**src/rtl/lcd_multi_ctrl.sv**
```systemverilog
// HD44780/KS0066 character-LCD controller: parametrised rows/columns/bus width,
// snapshots a flat text buffer per frame, auto and on-demand refresh.
module lcd_multi_ctrl #(
  parameter int MFREQ_KHZ    = 1,
  parameter int ROWS         = 2,
  parameter int COLS         = 16,
  parameter int BUS4         = 0,
  parameter int E_CYC        = 1,
  parameter int POWERUP_MS   = 40,
  parameter int INS_WAIT_MS  = 10,
  parameter int DATA_WAIT_MS = 10,
  parameter int REFRESH_MS   = 320
) (
  input  logic                     mclk,
  input  logic                     rst,
  input  logic [8*ROWS*COLS-1:0]   text,
  input  logic                     refresh_req,
  output logic [7:0]               DB,
  output logic                     RS,
  output logic                     E,
  output logic                     RW,
  output logic                     busy,
  output logic                     frame_done,
  output logic [2:0]               o_dbg_state
);

  localparam logic [31:0] PU_CYC   = 32'(POWERUP_MS * MFREQ_KHZ);
  localparam logic [31:0] INS_CYC  = 32'(INS_WAIT_MS * MFREQ_KHZ);
  localparam logic [31:0] DATA_CYC = 32'(DATA_WAIT_MS * MFREQ_KHZ);
  localparam logic [31:0] REF_CYC  = 32'(REFRESH_MS * MFREQ_KHZ);
  localparam int          INIT_N   = (BUS4 != 0) ? 8 : 4;
  localparam int          PH_W     = $clog2(E_CYC + 1);
  localparam logic [7:0]  FSET     = (BUS4 != 0) ? ((ROWS >= 2) ? 8'h28 : 8'h20)
                                                 : ((ROWS >= 2) ? 8'h38 : 8'h30);

  typedef enum logic [2:0] {
    S_POWERUP, S_INIT, S_IDLE, S_SNAP, S_SETADDR, S_WRCHAR, S_WAIT
  } state_t;

  state_t                  r_state, r_kind, w_next, w_kind, w_after;
  logic [31:0]             r_cnt;
  logic [PH_W-1:0]         r_ph;
  logic                    r_nib;
  logic [2:0]              r_idx;
  logic [1:0]              r_row;
  logic [5:0]              r_col;
  logic [8*ROWS*COLS-1:0]  r_frame;
  logic [7:0]              r_db;
  logic                    r_rs;
  logic                    r_pend;
  logic                    r_fd;

  logic        w_xfer, w_two, w_xfer_last, w_step_done, w_frame_end;
  logic        w_last_col, w_last_row, w_pu_done, w_idle_exp;
  logic [31:0] w_wait;
  logic [7:0]  w_byte, w_base, w_char, w_db_out;
  int          w_cidx;

  // Valid/ready does not apply here: the LCD is a timed write-only sink, so
  // every transfer is a fixed setup/E-high sequence followed by a fixed wait.
  always_comb begin
    w_xfer      = (r_state == S_INIT) || (r_state == S_SETADDR) || (r_state == S_WRCHAR);
    w_kind      = (r_state == S_WAIT) ? r_kind : r_state;
    w_wait      = (w_kind == S_WRCHAR) ? DATA_CYC : INS_CYC;
    w_two       = (BUS4 != 0) && !((r_state == S_INIT) && (r_idx < 3'd4));
    w_xfer_last = w_xfer && (r_ph == PH_W'(E_CYC)) && (!w_two || r_nib);
    w_step_done = ((r_state == S_WAIT) && (r_cnt == w_wait - 32'd1)) ||
                  (w_xfer_last && (w_wait == 32'd0));
    w_last_col  = (r_col == 6'(COLS - 1));
    w_last_row  = (r_row == 2'(ROWS - 1));
    w_frame_end = w_step_done && (w_kind == S_WRCHAR) && w_last_col && w_last_row;
    w_pu_done   = ({1'b0, r_cnt} + 33'd1) >= {1'b0, PU_CYC};
    w_idle_exp  = ({1'b0, r_cnt} + 33'd1) >= {1'b0, REF_CYC};
  end

  always_comb begin
    w_base = (r_row[0] ? 8'h40 : 8'h00) + (r_row[1] ? 8'(COLS) : 8'h00);
    w_cidx = int'(r_row) * COLS + int'(r_col);
    w_char = 8'(r_frame >> (8 * w_cidx));
    w_byte = 8'h00;
    case (r_state)
      S_INIT: begin
        if (BUS4 != 0) begin
          case (r_idx)
            3'd0, 3'd1, 3'd2: w_byte = 8'h30;
            3'd3:             w_byte = 8'h20;
            3'd4:             w_byte = FSET;
            3'd5:             w_byte = 8'h0C;
            3'd6:             w_byte = 8'h01;
            default:          w_byte = 8'h06;
          endcase
        end else begin
          case (r_idx)
            3'd0:    w_byte = FSET;
            3'd1:    w_byte = 8'h0C;
            3'd2:    w_byte = 8'h01;
            default: w_byte = 8'h06;
          endcase
        end
      end
      S_SETADDR: w_byte = 8'h80 | w_base;
      S_WRCHAR:  w_byte = w_char;
      default:   w_byte = 8'h00;
    endcase
    if (BUS4 == 0)
      w_db_out = w_byte;
    else if (w_two && r_nib)
      w_db_out = {w_byte[3:0], 4'h0};
    else
      w_db_out = {w_byte[7:4], 4'h0};
  end

  always_comb begin
    case (w_kind)
      S_INIT:    w_after = (r_idx == 3'(INIT_N - 1)) ? S_SNAP : S_INIT;
      S_SETADDR: w_after = S_WRCHAR;
      S_WRCHAR:  w_after = w_last_col ? (w_last_row ? S_IDLE : S_SETADDR) : S_WRCHAR;
      default:   w_after = S_IDLE;
    endcase
    w_next = r_state;
    case (r_state)
      S_POWERUP: if (w_pu_done) w_next = S_INIT;
      S_IDLE:    if (refresh_req || r_pend || w_idle_exp) w_next = S_SNAP;
      S_SNAP:    w_next = S_SETADDR;
      S_INIT, S_SETADDR, S_WRCHAR, S_WAIT: begin
        if (w_xfer_last && (w_wait != 32'd0)) w_next = S_WAIT;
        else if (w_step_done)                 w_next = w_after;
      end
      default:   w_next = S_POWERUP;
    endcase
  end

  always_ff @(posedge mclk) begin
    if (rst) begin
      r_state <= S_POWERUP;
      r_kind  <= S_POWERUP;
      r_cnt   <= 32'd0;
      r_ph    <= '0;
      r_nib   <= 1'b0;
      r_idx   <= 3'd0;
      r_row   <= 2'd0;
      r_col   <= 6'd0;
      r_frame <= '0;
      r_db    <= 8'h00;
      r_rs    <= 1'b0;
      r_pend  <= 1'b0;
      r_fd    <= 1'b0;
    end else begin
      r_state <= w_next;
      r_cnt   <= (w_next != r_state) ? 32'd0 : r_cnt + 32'd1;
      r_fd    <= w_frame_end;
      if (w_xfer) begin
        r_kind <= r_state;
        r_db   <= w_db_out;
        r_rs   <= (r_state == S_WRCHAR);
        if (r_ph == PH_W'(E_CYC)) begin
          r_ph  <= '0;
          r_nib <= w_xfer_last ? 1'b0 : 1'b1;
        end else begin
          r_ph  <= r_ph + 1'b1;
        end
      end
      if (w_step_done) begin
        case (w_kind)
          S_INIT:    r_idx <= (r_idx == 3'(INIT_N - 1)) ? 3'd0 : r_idx + 3'd1;
          S_SETADDR: r_col <= 6'd0;
          S_WRCHAR: begin
            if (w_last_col) begin
              r_col <= 6'd0;
              r_row <= w_last_row ? 2'd0 : r_row + 2'd1;
            end else begin
              r_col <= r_col + 6'd1;
            end
          end
          default: ;
        endcase
      end
      if (r_state == S_SNAP)
        r_frame <= text;
      // A request arriving in the SNAP cycle belongs to the next frame.
      if (r_state == S_SNAP)
        r_pend <= refresh_req;
      else if ((r_state != S_IDLE) && refresh_req)
        r_pend <= 1'b1;
    end
  end

  assign DB          = w_xfer ? w_db_out : r_db;
  assign RS          = w_xfer ? (r_state == S_WRCHAR) : r_rs;
  assign E           = w_xfer && (r_ph != '0);
  assign RW          = 1'b0;
  assign busy        = (r_state != S_IDLE);
  assign frame_done  = r_fd;
  assign o_dbg_state = r_state;

endmodule

```
**config.mk**
```make
export PLATFORM = asap7
export DESIGN_NAME = lcd_multi_ctrl
export DESIGN_NICKNAME = d
export VERILOG_FILES = /design/src/rtl/lcd_multi_ctrl.sv
export SDC_FILE = /design/constraint.sdc
export NUM_CORES = 1
export LEC_CHECK = 0
export BUFFER_PORTS_ARGS = -buffer_cell BUFx2_ASAP7_75t_R
export CAP_MARGIN = 10
export CORE_ASPECT_RATIO = 1.2
export CORE_MARGIN = 1.5
export CORE_UTILIZATION = 56
export CORNER = WC
export CTS_BUF_LIST = BUFx2_ASAP7_75t_R BUFx4_ASAP7_75t_R BUFx8_ASAP7_75t_R
export CTS_CLUSTER_SIZE = 30
export DETAILED_ROUTE_END_ITERATION = 16
export GPL_TIMING_DRIVEN = 0
export PLACE_DENSITY = 0.79
export SETUP_SLACK_MARGIN = 50.0
export SYNTH_ARGS = -nofsm -noshare
export SYNTH_HDL_FRONTEND = slang
export SYNTH_SLANG_ARGS = --single-unit
export TNS_END_PERCENT = 10
```
**constraint.sdc**
```tcl
# times in ps, capacitances in fF
create_clock -name mclk -period 875 [get_ports mclk]
set_input_delay 43.75 -clock mclk [delete_from_list [all_inputs] [get_ports mclk]]
set_output_delay 43.75 -clock mclk [all_outputs]
set_load 1 [all_outputs]
```
==> summary.txt, run 1 <==
P_int: 0.000508 W
CTS tree: built
PD cells: 2150 nW/um2
register area: 92.4 um2
wirelength, routed: 7.81 mm
Port Buf Inserts: 272
Antenna Cells: 0
Max-Cap Viols: 0
Top Ports: 275
fillers: 2236
RSZ-0062 raised after global routing: false
Nets: 2922
Die H: 26.2 um
Clk pwr share: 41.1%
htree depth: 2
Worst Tran Pin Value: 142 ps
global-route wire length before repair: 11.3 mm
largest net degree at the start of global routing: 13
Top cell by count, worst path: BUFx2
reg2reg path depth: 12
Slew Viols, Final: 0
wire per inst: 2.73 um
Detail Route Antenna Nets: 0
switching share of total power: 21.5%
sequential area share after synthesis: 36.8%
top_reg_cell synth: DFFHQNx1
maximum clock rate: 1230 MHz
slowest CP cell: DFFHQNx1
Logic pwr share: 6.9%
Critical Path RT: 831 ps
worst path arrival time: 767 ps
Placeable Area: 442 um2
vias after detailed routing: 22313
final worst setup slack: 63.9 ps
Setup crit start kind: register
Clock Latency Late Sink: 125 ps
yosys warns: 1
mean number of vias per cell: 7.81
Post-route DRC: 0
VDD IR-drop max: 0.00102 V
Clock Sinks: 317
final setup fails: 0
row cnt: 85
worst hold path startpoint: refresh_req
switching power: 0.000140 W
dpl hpwl: 5.67 mm
count of final hold-check violations: 0
dpl ws: 121 ps
Syn Area/Cell: 0.120 um2
placed insts: 2531
die width: 22.3 um
share of cells above drive strength 1: 56.9%
register share of total power: 52.0%
Synth Cell Area: 251 um2
Clock Tree Buf Depth: 3
post-synthesis cell type count: 41
Worst path max stage delay: 97 ps
fin crit period: 811 ps
worst hold path cell count: 4
Placer Congestion: 0.649
Synth async-reset ratio: 0%
post-route setup TNS: 0 ps
Synthesized Nets: 2349
number of global-route vias before repair: 19976
DRT iter0 DRCs: 596
All-Layer GR Usage: 15.5%
crit path cell chain: BUFx2 > BUFx2 > BUFx3 > NAND2x1 > OA211x2 > AO21x1 > OA211x2 > OR3x1 > AO32x1 > BUFx2 > BUFx2
clock skew: 9.73 ps
CP bufs+invs: 5
Critical R2R Launch: r_cnt[8]$_SDFF_PP0_
cell count after synthesis: 2089
r2r setup slk: 115 ps
post-layout util: 68.8%
Tot Pwr: 0.000653 W
status: finished clean
FF+latch count, synth: 317
Setup Crit Path Kind: reg -> out
max_slew headroom: 55.6%
Die Area: 585 um2
synth-to-layout area growth: 21.1%
reg-to-reg endpoint: r_cnt[24]$_SDFF_PP0_
Lkg Pwr: 4800 nW
total grt overflow: 0
Worst-path clk slew: 23 ps
Hold EP: r_pend$_SDFFE_PP0P_
area taken by multi-input logic gates: 119 um2
Crit path max-delay family: buffers and inverters
drt first pass iters: 4
fin cells: 2857
root buffer cell: BUFx8
period utilisation layout: 92.7%
critical path depth: 11
class of the worst hold path: in -> reg
Critical Path End Type: output port
CP Max Fanout: 10
total CTS buffers: 39
Initial Util: 56.8%
-- synth_stat cells (all sizes together), types with 5 or more instances --
cell | count | area share (%)
OR3 | 69 | 2.4
XNOR2 | 12 | 0.77
XOR2 | 7 | 0.45
AND4 | 26 | 1.1
OR5 | 7 | 0.32
AO21 | 192 | 6.7
OA21 | 14 | 0.57
AND2 | 23 | 0.80
OR2 | 15 | 0.52
AOI21 | 9 | 0.42
BUF | 442 | 13
AND5 | 5 | 0.23
AO221 | 6 | 0.35
AND3 | 46 | 1.7
INV | 170 | 3.0
NAND2 | 254 | 8.8
OAI21 | 13 | 0.60
NOR2 | 35 | 1.2
OA211 | 385 | 18
DFFHQN | 317 | 37
OR4 | 14 | 0.57
-- area by class of cell --
| class | count | share of cell area (%) |
|---|---|---|
| multi-input cells | 1159 | 39.1 |
| flip-flops and latches | 317 | 30.4 |
| repair buffers | 532 | 12.7 |
| plain buffers | 442 | 10.7 |
| clock buffers | 56 | 2.78 |
| inverters | 170 | 2.45 |
| well taps | 170 | 1.63 |
| clock inverters | 10 | 0.230 |
| tie cells | 1 | 0.0144 |
-- cell families after synthesis --
group | count (synthesis) | synth area share [%]
AND/OR/NAND/NOR | 499 | 18.0
other | 1 | 0.0174
adder cells (fa/ha/maj) | 1 | 0.0812
AO/OA/AOI/OAI | 640 | 28.0
flip-flops | 317 | 36.8
buffers and inverters | 612 | 15.9
XOR/XNOR | 19 | 1.21
-- routing by layer --
metal  GRT usage [%]  up-vias  routed length (um)  share of wire, %
M7                 0        -                   1             0.013
M6                 0        4                   4             0.051
M5              4.96       12                 399               5.1
M4              5.50      328                1130                15
M3              32.4     2069                3800                49
M2              32.3    11778                2480                32
M1                 -     8122                   -                 -
-- state kept, by name, summed over array words and instances (netlist names) --
register / count
frame_done: 1
o_dbg_state: 3
r_cnt: 32
r_col: 6
r_db: 8
r_frame: 256
r_idx: 3
r_kind: 3
r_pend: 1
r_ph: 1
r_row: 2
r_rs: 1
-- worst reg2reg max path: cells and delay by family (launching register included) --
kind                   cells  stage delay, ps
and+or+nand+nor            6             381
buffers and inverters      3             131
AOI/OAI and AO/OA          3             118
DFF                        1             110
-- cell usage in the layout (no fill, tap or decap), types with 8 or more instances in the layout --
cell | netlist | layout
NOR2x1 | 35 | 35
INVx1 | 169 | 169
AOI21x1 | 9 | 9
NAND2x1 | 254 | 254
OR4x1 | 14 | 14
BUFx3 | 5 | 8
OA211x2 | 385 | 385
AND3x1 | 36 | 36
AND4x2 | 14 | 14
OR3x1 | 69 | 69
DFFHQNx1 | 317 | 317
XNOR2x2 | 12 | 12
OAI21x1 | 13 | 13
AND2x2 | 23 | 23
OA21x2 | 14 | 14
AND4x1 | 12 | 12
BUFx2 | 434 | 976
OR2x2 | 15 | 15
BUFx8 | 0 | 43
AO21x1 | 192 | 192
AND3x2 | 10 | 10
-- stage by stage --
step | hold WS, ps | instance area (um2)
after global routing | 5.08 | 304
after floorplan | 79.7 | 251
after CTS | 0.129 | 303
after detailed placement | 89.1 | 276
final | 10.5 | 304
after global placement | 87.5 | 276
-- worst max-delay path by stage --
| stage | startpoint | endpoint | slack, ps |
|---|---|---|---|
| after CTS | r_col[1]$_SDFFE_PP0P_ | DB[7] | 58 |
| after detailed placement | r_cnt[8]$_SDFF_PP0_ | r_cnt[1]$_SDFF_PP0_ | 121 |
| final | r_col[1]$_SDFFE_PP0P_ | DB[7] | 64 |
| after global placement | r_cnt[8]$_SDFF_PP0_ | r_cnt[23]$_SDFF_PP0_ | 124 |
| after global routing | r_col[1]$_SDFFE_PP0P_ | DB[7] | 53 |
| after floorplan | r_cnt[8]$_SDFF_PP0_ | r_cnt[16]$_SDFF_PP0_ | 169 |
-- timing repair --
item                                    CTS  global route
resized for setup                         0             3
setup buffers                             0             0
hold endpoints to repair                251            14
endpoints found under the setup margin    0             2
hold buffers                            246            14
-- power groups by stage --
stage / registers, W / logic, W / clock network (W)
final: 0.000340 / 0.0000448 / 0.000269
after global routing: 0.000340 / 0.0000463 / 0.000279
after CTS: 0.000340 / 0.0000433 / 0.000268
after detailed placement: 0.000351 / 0.0000284 / 0
after global placement: 0.000351 / 0.0000284 / 0
after floorplan: 0.000351 / 0.00000934 / 0
No activity file was read; power rests on OpenSTA's default activity.
==> inputs of run 2 (changes only) <==
ABC_AREA = 1   (was not set)
==> summary.txt, run 2 <==
status: finished clean
root buffer cell: BUFx8
class of the worst hold path: in -> reg
sequential area share after synthesis: 36.1% (-0.67 points)
largest net degree at the start of global routing: 12 (-1)
Post-DP Area: 281 um2 (+1.7%)
Synth top cells by count: DFFHQNx1 (317), BUFx2 (306), NAND2x1 (279)
final setup fails: 0 (unchanged)
count of final hold-check violations: 0 (unchanged)
max_slew headroom: 50.1% (-5.5 points)
Max-Cap Viols: 0 (unchanged)
Critical Path End Type: output port
number of global-route vias before repair: 20294 (+1.6%)
Antenna Cells: 0 (unchanged)
row cnt: 86 (+1.2%)
mean number of vias per cell: 7.57 (-3.0%)
Die Area: 595 um2 (+1.6%)
Post-route DRC: 0 (unchanged)
period utilisation layout: 92.7% (about the same)
post-synthesis cell type count: 44 (+7.3%)
All-Layer GR Usage: 15.0% (-0.44 points)
Clock Tree Buf Depth: 3 (unchanged)
fillers: 2163 (-3.3%)
Synth top area share: 36.1% (-0.67 points)
FF+latch count, synth: 317 (unchanged)
fin crit period: 811 ps (+0.389 ps)
most common cell after layout, fill and taps aside: BUFx2
Critical Path RT: 831 ps (about the same)
Setup crit start kind: register
Nets: 2942 (+0.68%)
Worst Tran Pin Value: 160 ps (+17.6 ps)
DRT iter0 DRCs: 560 (-6.0%)
Synthesized Nets: 2283 (-2.8%)
crit path cell chain: NOR2x2 > INVx1 > BUFx2 > OA21x2 > OA211x2 > OR3x1 > AND3x1 > NOR2x1 > NAND2x1 > NAND2x1 > BUFx2
PD cells: 2160 nW/um2 (+0.49%)
Synth async-reset ratio: 0% (unchanged)
commonest non-fill, non-tap cells in the layout: BUFx2 (936), DFFHQNx1 (316), NAND2x1 (279), OA21x2 (255), OA211x2 (202)
Top Ports: 275 (unchanged)
yosys warns: 1 (unchanged)
drt first pass iters: 4 (unchanged)
share of cells above drive strength 1: 57.9% (+0.99 points)
hold_ws: 9.43 ps (-1.09 ps)
Clock Latency Late Sink: 123 ps (-3 ps)
die width: 22.5 um (+0.80%)
RSZ-0062 raised after global routing: false
htree depth: 2 (unchanged)
global-route wire length before repair: 11.3 mm (-0.32%)
CP Max Fanout: 10 (unchanged)
Clock Sinks: 317 (unchanged)
Placeable Area: 453 um2 (+2.3%)
Initial Util: 56.6% (-0.25 points)
cell count after synthesis: 2023 (-3.2%)
post-route setup TNS: 0 ps (unchanged)
total CTS buffers: 40 (+2.6%)
post-route cell area: 316 um2 (+3.9%)
Synth area leader: DFFHQNx1
vias after detailed routing: 21838 (-2.1%)
Placer Congestion: 0.644 (-0.91%)
Worst-path clk slew: 22 ps (about the same)
Die H: 26.4 um (+0.82%)
CTS tree: built
Worst path max stage delay: 115 ps (+18 ps)
Crit path max-delay family: simple AND/OR/NAND/NOR gates
total grt overflow: 0 (unchanged)
Port Buf Inserts: 273 (+0.37%)
CP bufs+invs: 3 (-2)
max FFs per register: 256 (unchanged)
wirelength, routed: 7.66 mm (-1.9%)
Reg with most FFs: r_frame
slowest CP cell: DFFHQNx1
Setup Crit Path Kind: reg -> out
post-CTS setup buffers: 0 (unchanged)
top_reg_cell synth: DFFHQNx1
dpl hpwl: 5.63 mm (-0.75%)
clock skew: 8.80 ps (-0.925 ps)
Syn Area/Cell: 0.127 um2 (+5.2%)
ranking of synthesized cells by area: DFFHQNx1 (36%), OA21x2 (10%), NAND2x1 (9.5%), OA211x2 (9.2%), BUFx2 (8.7%)
worst path arrival time: 768 ps (about the same)
VDD IR-drop max: 0.000990 V (-2.8%)
Synth Cell Area: 256 um2 (+1.9%)
count leader, synth: DFFHQNx1
maximum clock rate: 1230 MHz (about the same)
wire per inst: 2.66 um (-2.9%)
Lkg Pwr: 4800 nW (+0.11%)
synth-to-layout area growth: 23.5%
biggest registers after layout: r_frame: 256 flops, r_cnt: 32 flops, r_db: 8 flops
Slew Viols, Final: 0 (unchanged)
Detail Route Antenna Nets: 0 (unchanged)
[run 2: worst paths after layout]
kind,depth (start not counted),slack (ps),end,start
max,11,64,DB[3],r_col[1]$_SDFFE_PP0P_
max reg2reg,12,236,r_cnt[18]$_SDFF_PP0_,r_col[2]$_SDFFE_PP0P_
min,4,9,r_frame[87]$_SDFFE_PP0P_,text[87]
min reg2reg,2,95,r_kind[1]$_SDFFE_PP0P_,r_kind[1]$_SDFFE_PP0P_
[run 2: power by group]
| group | internal, W | switching [W] |
|---|---|---|
| Sequential | 0.000339 | 0.000000564 |
| Combinational | 0.0000304 | 0.0000198 |
| Clock | 0.000162 | 0.000126 |
| Total | 0.000531 | 0.000147 |
[run 2: final cells by class]
type / count / area [um2] / area share [%]
Clock buffer: 62 / 9.52 / 3.01
Multi-Input combinational cell: 1220 / 131 / 41.5
Tap cell: 172 / 5.02 / 1.59
Inverter: 167 / 7.63 / 2.41
Buffer: 318 / 24.7 / 7.80
Clock inverter: 10 / 0.700 / 0.221
Timing Repair Buffer: 617 / 45.0 / 14.2
Sequential cell: 317 / 92.5 / 29.2
Tie cell: 1 / 0.0437 / 0.0138
[run 2: tightest hold or removal path, stage by stage]
cell,delay (ps)
BUFx2,23
BUFx2,26
BUFx2,26
OA21x2,34
[run 2: per-layer routing]
metal / track usage, % / vias up / wire length (um)
M1: - / 7994 / -
M4: 3.33 / 336 / 958
M6: 0.0416 / 6 / 3
M7: 0.169 / - / 11
M5: 5.12 / 8 / 415
M2: 31.8 / 11634 / 2410
M3: 32.4 / 1860 / 3860
[run 2: through the flow]
step	std cells	setup slack, ps	power [W]	utilization (%)
4_1_cts	2880	55.7	0.000680	69.8
3_5_place_dp	2468	168	0.000384	62.1
2_1_floorplan	2023	308	0.000364	-
3_3_place_gp	2468	167	0.000384	62.1
5_1_grt	2884	54.0	0.000695	69.9
6_report	2884	63.6	0.000683	69.9
[run 2: cell families after synthesis]
group                    synth area share (%)
AND/OR/NAND/NOR                          21.5
flip-flops                               36.1
AO/OA/AOI/OAI                            28.8
other                                  0.0171
adder cells (fa/ha/maj)                0.0797
XOR/XNOR                                0.820
buffers and inverters                    12.6
[run 2: what timing repair did]
action | in CTS | in global routing
endpoints found under the setup margin | 1 | 2
hold buffers | 340 | 4
resized for setup | 1 | 2
hold endpoints to repair | 254 | 4
==> inputs of run 3 (changes only) <==
CORE_UTILIZATION = 50   (was 56)
PLACE_DENSITY = 0.75   (was 0.79)
clock period = 652 ps   (was 875 ps; I/O delays follow)
==> summary.txt, run 3 (synthesis results as in run 2) <==
largest net degree at the start of global routing: 12 (unchanged)
CP Max Fanout: 10 (unchanged)
CTS tree: built
final setup fails: 7 (+7)
Clock Latency Late Sink: 123 ps (about the same)
die width: 23.7 um (+5.1%)
Slew Viols, Final: 0 (unchanged)
Lkg Pwr: 5070 nW (+5.6%)
synth-to-layout area growth: 26.8%
Max-Cap Viols: 0 (unchanged)
Initial Util: 50.5% (-6.0 points)
hold_ws: 4.09 ps (-5.34 ps)
reg2reg path depth: 14 (+2)
Worst Tran Pin Value: 139 ps (-20.6 ps)
r2r setup slk: 15 ps (-220 ps)
post-route setup TNS: -148 ps (-148 ps)
CP endpoint: DB[0]
Setup crit start kind: register
Post-DP Area: 281 um2 (+0.10%)
vias after detailed routing: 21989 (+0.69%)
VDD IR-drop max: 0.00166 V (+67%)
root buffer cell: BUFx8
Detail Route Antenna Nets: 0 (unchanged)
reg-to-reg endpoint: r_cnt[11]$_SDFF_PP0_
Die H: 27.8 um (+5.2%)
drt first pass iters: 4 (unchanged)
clock skew: 10.3 ps (+1.46 ps)
Reg with most FFs: r_frame
count of final hold-check violations: 0 (unchanged)
Placer Congestion: 0.624 (-3.0%)
global-route wire length before repair: 11.6 mm (+2.9%)
Setup Crit Path Kind: reg -> out
RSZ-0062 raised after global routing: true
placed insts: 2478 (+0.41%)
Critical Path End Type: output port
row cnt: 91 (+5.8%)
DRT iter0 DRCs: 457 (-18%)
Port Buf Inserts: 273 (unchanged)
M3 usage: 31.2% (-1.2 points)
period utilisation layout: 104%
Die Area: 657 um2 (+10%)
Post-route DRC: 0 (unchanged)
share of cells above drive strength 1: 59.4% (+1.4 points)
Clock Sinks: 317 (unchanged)
Critical R2R Launch: r_cnt[1]$_SDFF_PP0_
maximum clock rate: 1470 MHz
fin crit period: 679 ps
Nets: 3019 (+2.6%)
All-Layer GR Usage: 14.1% (-0.91 points)
GR peak layer: M3
class of the worst hold path: in -> reg
biggest registers after layout: r_frame: 256 flops, r_cnt: 32 flops, r_db: 8 flops
most common cell after layout, fill and taps aside: BUFx2
max_slew headroom: 56.5% (+6.4 points)
wire per inst: 2.69 um (+1.1%)
total grt overflow: 0 (unchanged)
Worst-path clk slew: 23 ps (about the same)
worst path arrival time: 647 ps (-121 ps)
Top Ports: 275 (unchanged)
Antenna Cells: 0 (unchanged)
status: complete, but fails checks
Placeable Area: 507 um2 (+12%)
Clock Tree Buf Depth: 3 (unchanged)
failing checks: negative setup slack
dpl hpwl: 5.79 mm (+2.9%)
fin cells: 2965 (+2.8%)
post-route cell area: 325 um2 (+2.6%)
commonest non-fill, non-tap cells in the layout: BUFx2 (967), DFFHQNx1 (314), NAND2x1 (279), OA21x2 (255), OA211x2 (202)
wirelength, routed: 7.96 mm (+3.9%)
Tot Pwr: 0.000910 W (+33%)
total CTS buffers: 39 (-2.5%)
M2 usage: 28.4% (-3.4 points)
Critical Path RT: 619 ps (-212 ps)
PD cells: 2800 nW/um2 (+30%)
final worst setup slack: -27.1 ps (-90.7 ps)
max FFs per register: 256 (unchanged)
htree depth: 2 (unchanged)
Setup crit start: r_col[2]$_SDFFE_PP0P_
mean number of vias per cell: 7.42 (-2.1%)
GRT M4 Usage: 3.90% (+0.58 points)
number of global-route vias before repair: 20754 (+2.3%)
## run 3: changes by cell type in the layout (fill, tap and decap cells not counted), sizes merged
cell	delta
BUF	+79
INV	-8
## run 3: repair_timing
action,CTS,global route
hold buffers,387,13
setup endpoints to repair,46,62
pin swaps,20,32
endpoints found under the hold margin,266,13
setup buffers,15,6
resized for setup,86,18
gates cloned,1,0
## run 3: worst min-delay path by stage
| stage | from | to | slack, ps | cells after the start |
|---|---|---|---|---|
| after floorplan | text[103] | r_frame[103]$_SDFFE_PP0P_ | 50 | 1 |
| after global placement | text[62] | r_frame[62]$_SDFFE_PP0P_ | 75 | 2 |
| after detailed placement | text[41] | r_frame[41]$_SDFFE_PP0P_ | 76 | 2 |
| after CTS | text[153] | r_frame[153]$_SDFFE_PP0P_ | 0.02 | 4 |
| after global routing | text[208] | r_frame[208]$_SDFFE_PP0P_ | -0.02 | 4 |
| final | text[145] | r_frame[145]$_SDFFE_PP0P_ | 4 | 4 |
## run 3: power by group
part	total, W	internal (W)	switching, W
sequential	0.000456	0.000455	0.000000818
clock	0.000381	0.000218	0.000162
combinational	0.0000729	0.0000418	0.0000269
total	0.000910	0.000715	0.000190
## run 3: per-layer routing
metal	part of all wire [%]	wire length [um]
M7	0.13	10
M4	12	940
M3	51	4080
M5	5.7	454
M2	31	2480
M6	0.025	2
## run 3: cell type report
| type | instances | area, um2 |
|---|---|---|
| clock buffer | 63 | 9.70 |
| multi-input combinational | 1220 | 132 |
| timing repair buffer | 695 | 51.1 |
| tie | 1 | 0.0437 |
| inverter | 167 | 7.76 |
| sequential | 317 | 92.5 |
| buffer | 318 | 26.4 |
| tap | 182 | 5.31 |
| clock inverter | 2 | 0.160 |
| fill | 2473 | 182 |
## run 3: critical path, cell delays in order, from the launching register on
cell      delay [ps]
DFFHQNx2         107
INVx3             37
BUFx4f            50
BUFx4f            50
OA21x2            41
OA211x2           47
AOI211x1          21
OR3x1             61
NAND2x1           39
NAND2x1           23
BUFx3             32
## run 3: through the flow
stage	util [%]	setup WS [ps]
global route	64.0	-39.3
global placement	55.5	-42.8
CTS	63.7	-25.9
detailed placement	55.5	-38.5
finish	64.0	-27.1
floorplan	-	84.5
